<file path="src/rtl/load_store_unit_if.sv">
// load_store_unit_if
//   Bundles the EX-stage handshake, the data-memory request/response port and
//   the write-back port of the load/store unit.
//   slave  : the load/store unit itself
//   master : the surrounding pipeline / data memory (or a testbench)
//   EX side   : ex_valid, ex_ready, ex_op, ex_result, ex_store_data, ex_rd
//   Memory    : ans_ex, DM_data, mem_rw_ex, mem_en_ex, mem_mux_sel_dm, ans_dm
//   Write-back: wb_valid, wb_we, wb_rd, wb_data
//   Status    : illegal_op
interface load_store_unit_if;
  logic        ex_valid;
  logic        ex_ready;
  logic [1:0]  ex_op;
  logic [15:0] ex_result;
  logic [15:0] ex_store_data;
  logic [2:0]  ex_rd;

  logic [15:0] ans_ex;
  logic [15:0] DM_data;
  logic        mem_rw_ex;
  logic        mem_en_ex;
  logic        mem_mux_sel_dm;
  logic [15:0] ans_dm;

  logic        wb_valid;
  logic        wb_we;
  logic [2:0]  wb_rd;
  logic [15:0] wb_data;

  logic        illegal_op;

  modport slave (
    input  ex_valid, ex_op, ex_result, ex_store_data, ex_rd, ans_dm,
    output ex_ready, ans_ex, DM_data, mem_rw_ex, mem_en_ex, mem_mux_sel_dm,
           wb_valid, wb_we, wb_rd, wb_data, illegal_op
  );

  modport master (
    output ex_valid, ex_op, ex_result, ex_store_data, ex_rd, ans_dm,
    input  ex_ready, ans_ex, DM_data, mem_rw_ex, mem_en_ex, mem_mux_sel_dm,
           wb_valid, wb_we, wb_rd, wb_data, illegal_op
  );
endinterface

</file>
<file path="src/rtl/load_store_unit.sv">
// load_store_unit
//   Memory-stage request initiator. Accepts one EX operation at a time (ALU
//   pass-through, load or store), drives the data-memory request for
//   MEM_WAIT+1 cycles on loads/stores (one cycle, with the enable low, for
//   ALU ops), then raises a one-cycle write-back pulse while the memory's
//   registered result is on ans_dm.
// Ports
//   clk_i    : clock, all state changes on the rising edge
//   reset_ni : asynchronous active-low reset, clears all state immediately
//   lsu      : load_store_unit_if.slave (EX handshake, memory port, write-back)
// Parameters
//   MEM_WAIT : extra wait cycles per load/store access, 0..7
module load_store_unit #(
  parameter int unsigned MEM_WAIT = 0
) (
  input  logic              clk_i,
  input  logic              reset_ni,
  load_store_unit_if.slave  lsu
);

  typedef enum logic [1:0] {
    IDLE   = 2'd0,
    ACCESS = 2'd1,
    RESP   = 2'd2
  } state_e;

  localparam logic [1:0] OP_ALU   = 2'b00;
  localparam logic [1:0] OP_LOAD  = 2'b01;
  localparam logic [1:0] OP_STORE = 2'b10;
  localparam logic [2:0] WAIT_INIT = 3'(MEM_WAIT);

  state_e      state_q;
  logic [2:0]  wcnt_q;
  logic [15:0] ans_ex_q;
  logic [15:0] dm_data_q;
  logic        mem_rw_q;
  logic        mem_en_q;
  logic        mux_sel_q;
  logic [2:0]  rd_q;
  logic        we_pend_q;   // write enable the in-flight op will retire with
  logic        wb_valid_q;
  logic        wb_we_q;
  logic [2:0]  wb_rd_q;
  logic        illegal_q;

  logic        ready_s;
  logic        accept_s;

  // Ready is also gated by reset so EX sees a stall for as long as reset is held.
  always_comb begin
    ready_s  = 1'b0;
    accept_s = 1'b0;
    if (!reset_ni) begin
      ready_s = 1'b0;
    end else if (state_q == ACCESS) begin
      ready_s = 1'b0;
    end else begin
      ready_s = 1'b1;
    end
    accept_s = ready_s & lsu.ex_valid;
  end

  // Request/response FSM; every output below is a register of this block.
  always_ff @(posedge clk_i or negedge reset_ni) begin
    if (!reset_ni) begin
      state_q    <= IDLE;
      wcnt_q     <= 3'd0;
      ans_ex_q   <= 16'd0;
      dm_data_q  <= 16'd0;
      mem_rw_q   <= 1'b0;
      mem_en_q   <= 1'b0;
      mux_sel_q  <= 1'b0;
      rd_q       <= 3'd0;
      we_pend_q  <= 1'b0;
      wb_valid_q <= 1'b0;
      wb_we_q    <= 1'b0;
      wb_rd_q    <= 3'd0;
      illegal_q  <= 1'b0;
    end else begin
      // Retire pulse lasts exactly one cycle.
      wb_valid_q <= 1'b0;
      wb_we_q    <= 1'b0;
      case (state_q)
        IDLE, RESP: begin
          mem_en_q <= 1'b0;
          mem_rw_q <= 1'b0;
          if (accept_s) begin
            case (lsu.ex_op)
              OP_LOAD, OP_STORE: begin
                ans_ex_q  <= lsu.ex_result;
                dm_data_q <= lsu.ex_store_data;
                mem_en_q  <= 1'b1;
                mem_rw_q  <= (lsu.ex_op == OP_STORE);
                mux_sel_q <= (lsu.ex_op == OP_LOAD);
                wcnt_q    <= WAIT_INIT;
                rd_q      <= lsu.ex_rd;
                we_pend_q <= (lsu.ex_op == OP_LOAD) && (lsu.ex_rd != 3'd0);
                state_q   <= ACCESS;
              end
              OP_ALU: begin
                // One ACCESS cycle with the enable low lets the value travel
                // through the memory's output register onto ans_dm.
                ans_ex_q  <= lsu.ex_result;
                mux_sel_q <= 1'b0;
                wcnt_q    <= 3'd0;
                rd_q      <= lsu.ex_rd;
                we_pend_q <= (lsu.ex_rd != 3'd0);
                state_q   <= ACCESS;
              end
              default: begin
                illegal_q <= 1'b1;
                state_q   <= IDLE;
              end
            endcase
          end else begin
            state_q <= IDLE;
          end
        end
        ACCESS: begin
          if (wcnt_q != 3'd0) begin
            wcnt_q <= wcnt_q - 3'd1;
          end else begin
            // Final edge: memory samples the request now, result shows next cycle.
            mem_en_q   <= 1'b0;
            mem_rw_q   <= 1'b0;
            wb_valid_q <= 1'b1;
            wb_we_q    <= we_pend_q;
            wb_rd_q    <= rd_q;
            state_q    <= RESP;
          end
        end
        default: begin
          mem_en_q <= 1'b0;
          mem_rw_q <= 1'b0;
          state_q  <= IDLE;
        end
      endcase
    end
  end

  assign lsu.ex_ready       = ready_s;
  assign lsu.ans_ex         = ans_ex_q;
  assign lsu.DM_data        = dm_data_q;
  assign lsu.mem_rw_ex      = mem_rw_q;
  assign lsu.mem_en_ex      = mem_en_q;
  assign lsu.mem_mux_sel_dm = mux_sel_q;
  assign lsu.wb_valid       = wb_valid_q;
  assign lsu.wb_we          = wb_we_q;
  assign lsu.wb_rd          = wb_rd_q;
  // The memory already registers its output, so write-back data is a wire.
  assign lsu.wb_data        = lsu.ans_dm;
  assign lsu.illegal_op     = illegal_q;

endmodule

</file>
<file path="src/flat_wrapper.sv">
// flat-port wrapper written by rule: the top's interface ports become plain ports
module load_store_unit_flat 
#(
  parameter int unsigned MEM_WAIT = 0
)
  (clk_i, reset_ni, lsu_ex_valid, lsu_ex_op, lsu_ex_result, lsu_ex_store_data, lsu_ex_rd, lsu_ans_dm, lsu_ex_ready, lsu_ans_ex, lsu_DM_data, lsu_mem_rw_ex, lsu_mem_en_ex, lsu_mem_mux_sel_dm, lsu_wb_valid, lsu_wb_we, lsu_wb_rd, lsu_wb_data, lsu_illegal_op);
  load_store_unit_if lsu_i ();
  input  logic clk_i;
  input  logic reset_ni;
  input wire logic [$bits(lsu_i.ex_valid)-1:0] lsu_ex_valid;
  input wire logic [$bits(lsu_i.ex_op)-1:0] lsu_ex_op;
  input wire logic [$bits(lsu_i.ex_result)-1:0] lsu_ex_result;
  input wire logic [$bits(lsu_i.ex_store_data)-1:0] lsu_ex_store_data;
  input wire logic [$bits(lsu_i.ex_rd)-1:0] lsu_ex_rd;
  input wire logic [$bits(lsu_i.ans_dm)-1:0] lsu_ans_dm;
  output wire logic [$bits(lsu_i.ex_ready)-1:0] lsu_ex_ready;
  output wire logic [$bits(lsu_i.ans_ex)-1:0] lsu_ans_ex;
  output wire logic [$bits(lsu_i.DM_data)-1:0] lsu_DM_data;
  output wire logic [$bits(lsu_i.mem_rw_ex)-1:0] lsu_mem_rw_ex;
  output wire logic [$bits(lsu_i.mem_en_ex)-1:0] lsu_mem_en_ex;
  output wire logic [$bits(lsu_i.mem_mux_sel_dm)-1:0] lsu_mem_mux_sel_dm;
  output wire logic [$bits(lsu_i.wb_valid)-1:0] lsu_wb_valid;
  output wire logic [$bits(lsu_i.wb_we)-1:0] lsu_wb_we;
  output wire logic [$bits(lsu_i.wb_rd)-1:0] lsu_wb_rd;
  output wire logic [$bits(lsu_i.wb_data)-1:0] lsu_wb_data;
  output wire logic [$bits(lsu_i.illegal_op)-1:0] lsu_illegal_op;
  assign lsu_i.ex_valid = lsu_ex_valid;
  assign lsu_i.ex_op = lsu_ex_op;
  assign lsu_i.ex_result = lsu_ex_result;
  assign lsu_i.ex_store_data = lsu_ex_store_data;
  assign lsu_i.ex_rd = lsu_ex_rd;
  assign lsu_i.ans_dm = lsu_ans_dm;
  assign lsu_ex_ready = lsu_i.ex_ready;
  assign lsu_ans_ex = lsu_i.ans_ex;
  assign lsu_DM_data = lsu_i.DM_data;
  assign lsu_mem_rw_ex = lsu_i.mem_rw_ex;
  assign lsu_mem_en_ex = lsu_i.mem_en_ex;
  assign lsu_mem_mux_sel_dm = lsu_i.mem_mux_sel_dm;
  assign lsu_wb_valid = lsu_i.wb_valid;
  assign lsu_wb_we = lsu_i.wb_we;
  assign lsu_wb_rd = lsu_i.wb_rd;
  assign lsu_wb_data = lsu_i.wb_data;
  assign lsu_illegal_op = lsu_i.illegal_op;
  load_store_unit #(.MEM_WAIT(MEM_WAIT)) u_core (.clk_i(clk_i), .reset_ni(reset_ni), .lsu(lsu_i));
endmodule
</file>
<file path="config.mk">
export PLATFORM = ihp-sg13g2
export DESIGN_NAME = load_store_unit_flat
export DESIGN_NICKNAME = d
export VERILOG_FILES = /design/src/rtl/load_store_unit_if.sv /design/src/rtl/load_store_unit.sv /design/src/flat_wrapper.sv
export SDC_FILE = /design/constraint.sdc
export NUM_CORES = 1
export LEC_CHECK = 0
export ABC_AREA = 1
export BUFFER_PORTS_ARGS = -buffer_cell sg13g2_buf_2
export CORE_MARGIN = 17
export CORE_UTILIZATION = 40
export DETAILED_ROUTE_END_ITERATION = 7
export GPL_ROUTABILITY_DRIVEN = 0
export GPL_TIMING_DRIVEN = 0
export PLACE_DENSITY = 0.7
export SLEW_MARGIN = 15
export SYNTH_ARGS = -nofsm -noshare
export SYNTH_HDL_FRONTEND = slang
export SYNTH_SLANG_ARGS = --single-unit
</file>
<file path="constraint.sdc">
create_clock -name clk_i -period 1.3 [get_ports clk_i]
set_input_delay 0.195 -clock clk_i [delete_from_list [all_inputs] [get_ports clk_i]]
set_output_delay 0.195 -clock clk_i [all_outputs]
set_load 0.1 [all_outputs]
</file>
==> results of run 1 <==
## per-layer routing
layer / routed length [um] / global-route usage (%) / share of wire, %
Metal4: 188 / 0 / 2.2
Metal5: 0 / 0 / 0
Metal3: 3600 / 10.0 / 43
Metal2: 4600 / 17.0 / 55
## Yosys cell counts (all sizes together)
library cell,instances
a21oi,4
buf,25
dfrbpq,50
inv,27
nand2,80
nand3,7
nand3b,2
nor2,6
nor2b,3
nor3,2
o21ai,24
or2,1
xnor2,1
## tightest hold or removal path: stages
cell and delay [ns]:
sg13g2_buf_2 0.06, sg13g2_nand2_2 0.03, sg13g2_nand2_2 0.04
## state kept, by name (all words and copies together) (netlist names)
signal                     flops
u_core.lsu.DM_data            16
u_core.lsu.ans_ex             16
u_core.lsu.illegal_op          1
u_core.lsu.mem_en_ex           1
u_core.lsu.mem_mux_sel_dm      1
u_core.lsu.mem_rw_ex           1
u_core.lsu.wb_rd               3
u_core.lsu.wb_valid            1
u_core.lsu.wb_we               1
u_core.rd_q                    3
u_core.state_q                 2
u_core.wcnt_q                  3
u_core.we_pend_q               1
## cells by family (layout without fill, tap and decap cells)
kind of cell	count (synthesis)	count (layout)	share of synthesized area, %
buffers and inverters	52	180	11.4
AOI/OAI and AO/OA	28	28	6.42
DFF	50	50	60.6
xor gates and xnor gates	1	1	0.359
and+or+nand+nor	101	101	21.2
## worst max path at each step
stage | to | cells after the start | slack [ns] | startpoint
2_1_floorplan | lsu_ex_ready | 3 | 0.23 | u_core.state_q[0]
3_3_place_gp | u_core.lsu.DM_data[4] | 6 | -0.31 | reset_ni
3_5_place_dp | u_core.lsu.ans_ex[11] | 12 | -0.55 | reset_ni
4_1_cts | u_core.rd_q[1] | 11 | 0.12 | reset_ni
5_1_grt | u_core.lsu.ans_ex[6] | 11 | 0.01 | reset_ni
6_report | u_core.lsu.ans_ex[1] | 10 | 0.13 | reset_ni
## per-stage QoR
| stage | std cells | util [%] | hold WS [ns] | total power, mW |
|---|---|---|---|---|
| 2_1_floorplan | 232 | - | 0.257 | 3.52 |
| 3_3_place_gp | 329 | 50.2 | 0.270 | 3.81 |
| 3_5_place_dp | 347 | 51.5 | 0.273 | 3.84 |
| 4_1_cts | 360 | 53.1 | 0.111 | 4.45 |
| 5_1_grt | 360 | 53.2 | 0.0935 | 4.57 |
| 6_report | 360 | 53.2 | 0.123 | 4.40 |
## report_power, final
part	switching (mW)	internal, mW
clock	0.337	0.269
combinational	1.07	0.275
sequential	0.0711	2.38
total	1.48	2.92
## cells in the final DEF (no fill, tap or decap), types with 2 or more instances in the layout
cell,count
sg13g2_nand2_1,58
sg13g2_nand3b_1,2
sg13g2_nor2_2,2
sg13g2_o21ai_1,24
sg13g2_buf_8,7
sg13g2_a21oi_1,3
sg13g2_nand3_1,7
sg13g2_nor2b_1,2
sg13g2_nor2_1,4
sg13g2_buf_4,11
sg13g2_buf_1,28
sg13g2_inv_1,31
sg13g2_nor3_1,2
sg13g2_nand2_2,22
sg13g2_buf_2,101
sg13g2_dfrbpq_1,50
sg13g2_inv_4,2
## area by class of cell
class,count,area [um^2]
Fill cell,594,4600
Sequential cell,50,2450
Multi-Input combinational cell,130,1130
Timing Repair Buffer,113,1010
Buffer,25,305
Inverter,27,158
Clock buffer,9,131
Clock inverter,6,32.7
## what timing repair did
item                                    4_1_cts  5_1_grt
hold buffers                                  0        0
setup buffers                                 0        0
gates resized for setup                       4        1
endpoints found under the setup margin       31        1
pin swaps                                     0        0
==> results.md, run 1 <==
- The mapped netlist covers 0.00404 mm^2.
- The path depth of the worst reg2reg path is 9.
- The DRC marker count from the first detailed-route iteration is 70.
- The endpoint of the worst-slack reg-to-reg timing path is u_core.lsu.ans_ex[6].
- The tap cell count is 0.
- The max-fanout violation count came to 0.
- The CTS clock-pin slew for the worst setup and hold paths is 0.05 ns.
- The class of the tightest hold or removal check is primary input to flop.
- The tree is rooted in a sg13g2_buf_4.
- After technology mapping, the gate count stands at 232.
- Using the TritonRoute via totals, the vias-per-cell ratio works out to 4.96.
- The final cycle utilization of the critical path is 89.8%.
- The number of top-level design ports is 114.
- The worst max-slew margin expressed relative to the limit is 90.9%.
- The per-cell routed wire length is 23.3 um.
- The wire length of the first global-routing pass is 12,800 um.
- The endpoint of the worst hold path is u_core.lsu.DM_data[12].
- Entering global routing, the biggest net connects 9 pins.
- The detailed router placed 1,784 vias in this run.
- The worst register-to-register path begins at u_core.state_q[0].
- The cell leakage power is 312 nW.
- The total count of max-transition violations in the final report is 0.
- The clock passes through at most 2 buffers.
- The startpoint class of the critical path is a primary input.
- Before CTS, the worst setup slack after placement is -0.547 ns.
- The number of global-route vias before repair is 1,907.
- The DRC violations left is 0.
- STA classifies the critical path endpoint as a flop.
- Of all cell types, the one taking the most synthesized area is sg13g2_dfrbpq_1.
- Buffers inserted during clock tree synthesis total 9.
- For this run, the number of Yosys warnings is 1.
- In this run the power density over the cells is 844 mW/mm^2.
- The netlist uses 21 different library cells.
- The slowest stage of the critical path is the sg13g2_buf_4 cell.
- With fillers left out, the area of the finished cells amounts to 0.00522 mm^2.
- The floorplan step defined a die boundary enclosing 0.0181 mm^2.
- The critical path goes through buf_2 -> buf_4 -> nand2_1 -> nor2b_2 -> nand2_2 -> buf_8 -> buf_2 -> buf_8 -> buf_1 -> o21ai_1.
- At the pin with the least slew margin, the transition time is 0.227 ns.
- Of all nets on the critical path, the largest fanout is 8.
- The effective utilization at floorplan is 41.2%.
- Counting every sink on the clock net gives 50.
- For this run the aggregate overflow at the end of global routing stands at 0.
- After legalization and detailed placement, the total HPWL measured 6880 um.
- 0 antenna diodes ended up in the layout.
- Static timing analysis puts the maximum clock frequency at 856 MHz.
- Measured along the y axis, the die boundary spans 135 um.
- The minimum clock period after layout is 1.17 ns.
- The synthesis-to-finish area growth is 29.0%.
- Setup slack closes at 0.132 ns.
- The first detailed-routing pass ran for 4 iterations.
- The total negative slack is 0 ns.
- After synthesis, the mean cell area works out to 17.4 um^2.
- The instance count along the most critical hold path is 3.
- Summing all placed instances gives a cell area of 0.00505 mm^2.
- The routed wire length is 8380 um.
- The critical path contains buffers and inverters numbering 6 combined.
- Measured along the x axis, the die boundary spans 135 um.
- The total count of hold-check failures in the final report is 0.
- The worst-case IR drop observed on VDD is 12.0 mV.
- Setup violations remaining at the end of the flow were counted as 0.
- Row generation in the floorplan step produced 26 rows.
- On the final layout, the worst clock skew is 0.00383 ns.
- The H-tree generated during clock tree synthesis spans 3 levels.
- The total of max-cap violations is 0.
- Of the synthesized area, sequential elements account for 60.6%.
- TritonCTS built the clock tree.
- In the final layout, the share of cells above drive strength 1 is 40.8%.
- The cell family contributing the most delay on the critical path is buffers and inverters.
- The number of buffers added on ports is 97.
- Yosys attributes the largest share of cell area to sg13g2_dfrbpq_1 (61%), sg13g2_nand2_1 (10%), sg13g2_nand2_2 (5.9%), sg13g2_o21ai_1 (5.4%), sg13g2_buf_8 (4.1%).
- The flip-flop and latch count after synthesis is 50.
- The insertion delay of the later-clocked pin in the worst-skew pair is 0.23 ns.
- The flow ran to the end, and the final reports show no timing, DRC or antenna violations.
- The final layout contains 412 nets.
- The placeable core region is 0.00981 mm^2.
- The area share of the leading cell type in the synthesized netlist is 60.6%.
- The endpoint arrival time on the critical path is 1.27 ns.
- In the global route stage, overall resource usage came out at 6.56%.
- Setup repair after global routing left no endpoint under its margin.
- The classification of the worst setup path is primary input to flop.
- The initial antenna violation count is 0.
- The minimum setup slack among reg-to-reg paths is 0.15 ns.
- The number of nets in the synthesized netlist is 288.
- The worst min-delay path startpoint is lsu_ex_store_data[12].
- The peak per-stage delay on the critical path is 0.14 ns.
- The count of nets left with antenna violations once routing finished came out at 0.
- At the worst endpoint, the required time is 1.40 ns.
(Power assumes the default switching activity.)
==> inputs of run 2 (changes only) <==
Settings changed: CTS_BUF_LIST set to sg13g2_buf_16.
==> results.md, run 2 (same netlist as run 1, synthesis figures left out) <==
- The iteration count of the initial detailed-routing pass is 4 (unchanged).
- The global routing usage summed across all routing layers is 6.69% (+0.14 points).
- The clock skew is 0.00147 ns (-0.00237 ns).
- The post-layout net count is 413 (+0.24%).
- In the layout the commonest cells are sg13g2_buf_2 (102), sg13g2_nand2_1 (58), sg13g2_dfrbpq_1 (50).
- The worst supply voltage drop on vdd came to 13.0 mV (+7.9%).
- The routed via count divided by cell count came to 4.95 (about the same).
- STA classifies the critical path startpoint as a primary input.
- The H-tree depth reported by CTS is 3 (unchanged).
- The insertion delay of the later-clocked pin in the worst-skew pair is 0.16 ns (-0.07 ns).
- The number of buffers added on ports came to 97 (unchanged).
- The number of CTS-inserted buffers is 9 (unchanged).
- The horizontal die dimension was 135 um (unchanged).
- The number of antenna cells inserted is 0 (unchanged).
- The fraction of layout instances using a drive strength above 1 is 41.3% (+0.44 points).
- The measured slew at the worst slew-check pin was 0.236 ns (+0.00876 ns).
- The largest fanout on the critical path came to 8 (unchanged).
- The wire length of the first global-routing pass is 12,900 um (+1.1%).
- The placement row count is 26 (unchanged).
- The startpoint identified for the worst hold timing path is lsu_ex_store_data[5].
- The antenna violation net count after detailed routing was 0 (unchanged).
- The sort of element at the end of the critical path is a flop.
- The max-fanout violation count is 0 (unchanged).
- The number of global-route vias before repair was 1,915 (+0.42%).
- The placeable core region is 0.00981 mm^2 (unchanged).
- The final cycle utilization of the critical path is 89.6% (-0.24 points).
- The power per standard cell area was 959 mW/mm^2 (+14%).
- The Metal3 wirelength from detailed routing is 3590 um (-0.11%).
- The minimum clock period after layout was 1.16 ns (-0.00311 ns).
- The count of non-filler cells in the finished layout is 361 (+0.28%).
- The commonest non-fill, non-tap cell in the layout is sg13g2_buf_2.
- The routed wire length came to 8450 um (+0.85%).
- The data required time of the critical path is 1.33 ns (-0.07 ns).
- Relative to the synthesized area, the layout overhead comes to 36.2%.
- The die area is 0.0181 mm^2 (unchanged).
- The cell count after placement came to 347 (unchanged).
- The total via count in the routed design is 1,788 (+0.22%).
- The pre-CTS worst setup slack is -0.547 ns (unchanged).
- The total count of hold-check failures in the final report is 0 (unchanged).
- The final hold slack is 0.199 ns (+0.0758 ns).
- The remaining global-route overflow is 0 (unchanged).
- The instance count along the most critical hold path is 3 (unchanged).
- The die span in y is 135 um (unchanged).
- The clock sink total was 50 (unchanged).
- The number of buffers on the longest clock path was 2 (unchanged).
- The total count of max-transition violations in the final report is 0 (unchanged).
- The final core utilization is 56.2% (+3.0 points).
- The power after layout is 5.29 mW (+20%).
- For hold timing, the worst endpoint is u_core.lsu.DM_data[5].
- The per-cell routed wire length is 23.4 um (+0.57%).
- The effective utilization at floorplan is 41.2% (unchanged).
- The highest metal layer carrying signal wires in the routed design is Metal4.
- The minimum setup slack among reg-to-reg paths is 0.24 ns (+0.09 ns).
- The endpoint of the worst-slack reg-to-reg timing path is u_core.lsu.ans_ex[6].
- The origin of the critical flop-to-flop path is u_core.state_q[0].
- The Metal2 layer wirelength in the final routing was 4810 um (+4.6%).
- The cell leakage power is 302 nW (-3.1%).
- The path depth of the worst reg2reg path is 8 (-1).
- The routed length on Metal4 was 53 um (-72%).
- The worst max-slew margin expressed relative to the limit came to 90.6% (-0.35 points).
- The root buffer selected by CTS is sg13g2_buf_16.
- The total of max-cap violations is 0 (unchanged).
- By startpoint and endpoint, the worst setup path is classified as primary input to flop.
- The tap cell count is 0 (unchanged).
- The DRC violations left is 0 (unchanged).
- The minimum setup slack in the final design was 0.135 ns (+0.00311 ns).
- The DRC marker count from the first detailed-route iteration was 60 (-14%).
- The count of final setup violators came to 0 (unchanged).
- The class of the tightest hold or removal check is primary input to flop.
- The number of top-level design ports came to 114 (unchanged).
- The post-detailed-placement half-perimeter wirelength came to 6880 um (unchanged).
- The flow ran to the end, and the final reports show no timing, DRC or antenna violations.
- The pin count of the biggest net entering global routing is 9 (unchanged).
- The TritonCTS clock tree is done.
- The endpoint arrival time on the critical path is 1.19 ns (-0.08 ns).
- Setup repair after global routing left no endpoint under its margin.
- The fmax is 858 MHz (+0.27%).
- The initial antenna violation count is 0 (unchanged).
- The CTS clock-pin slew for the worst setup and hold paths is 0.02 ns (-0.03 ns).
run 2: changes by cell type in the layout (fill, tap and decap cells not counted), sizes merged:
cell  change
buf       +1
run 2: worst max-delay path by stage:
stage                      startpoint                     to  cells after the start
floorplan           u_core.state_q[0]           lsu_ex_ready                      3
global placement             reset_ni  u_core.lsu.DM_data[4]                      6
detailed placement           reset_ni  u_core.lsu.ans_ex[11]                     12
CTS                          reset_ni         u_core.rd_q[1]                     11
global route                 reset_ni   u_core.lsu.ans_ex[6]                     10
finish                       reset_ni   u_core.lsu.ans_ex[6]                     10
run 2: layout make-up:
cell class | instances | area [um^2]
Clock buffer | 9 | 408
Multi-Input combinational cell | 130 | 1130
Clock inverter | 6 | 32.7
Buffer | 25 | 305
Sequential cell | 50 | 2450
Inverter | 27 | 158
Timing Repair Buffer | 114 | 1030
Fill cell | 575 | 4300
run 2: power breakdown:
group	switching, mW	internal, mW
clock network	0.454	1.02
registers	0.0712	2.39
logic	1.08	0.277
run 2: layer usage:
layer   GRT usage [%]  up-vias
Metal5              0        -
Metal4              0        0
Metal3           10.1       10
Metal2           17.6      784
Metal1              -      994
run 2: worst max-delay path, cell delays in order:
cell,delay [ns]
sg13g2_buf_2,0.10
sg13g2_buf_4,0.14
sg13g2_nand2_1,0.09
sg13g2_nor2b_2,0.09
sg13g2_nand2_2,0.07
sg13g2_buf_8,0.08
sg13g2_buf_4,0.11
sg13g2_buf_8,0.09
sg13g2_buf_2,0.12
sg13g2_o21ai_1,0.10
run 2: what timing repair did:
| item | 4_1_cts | 5_1_grt |
|---|---|---|
| hold buffers | 0 | 0 |
| gates cloned | 0 | 0 |
| setup buffers | 0 | 1 |
| endpoints found under the setup margin | 35 | 24 |
| resized for setup | 4 | 4 |
run 2: stage by stage:
step           cell area, um^2  TNS [ns]
4_1_cts                   5490         0
5_1_grt                   5510         0
6_report                  5510         0
3_3_place_gp              4920    -10.01
3_5_place_dp              5050    -15.13
2_1_floorplan             4040         0
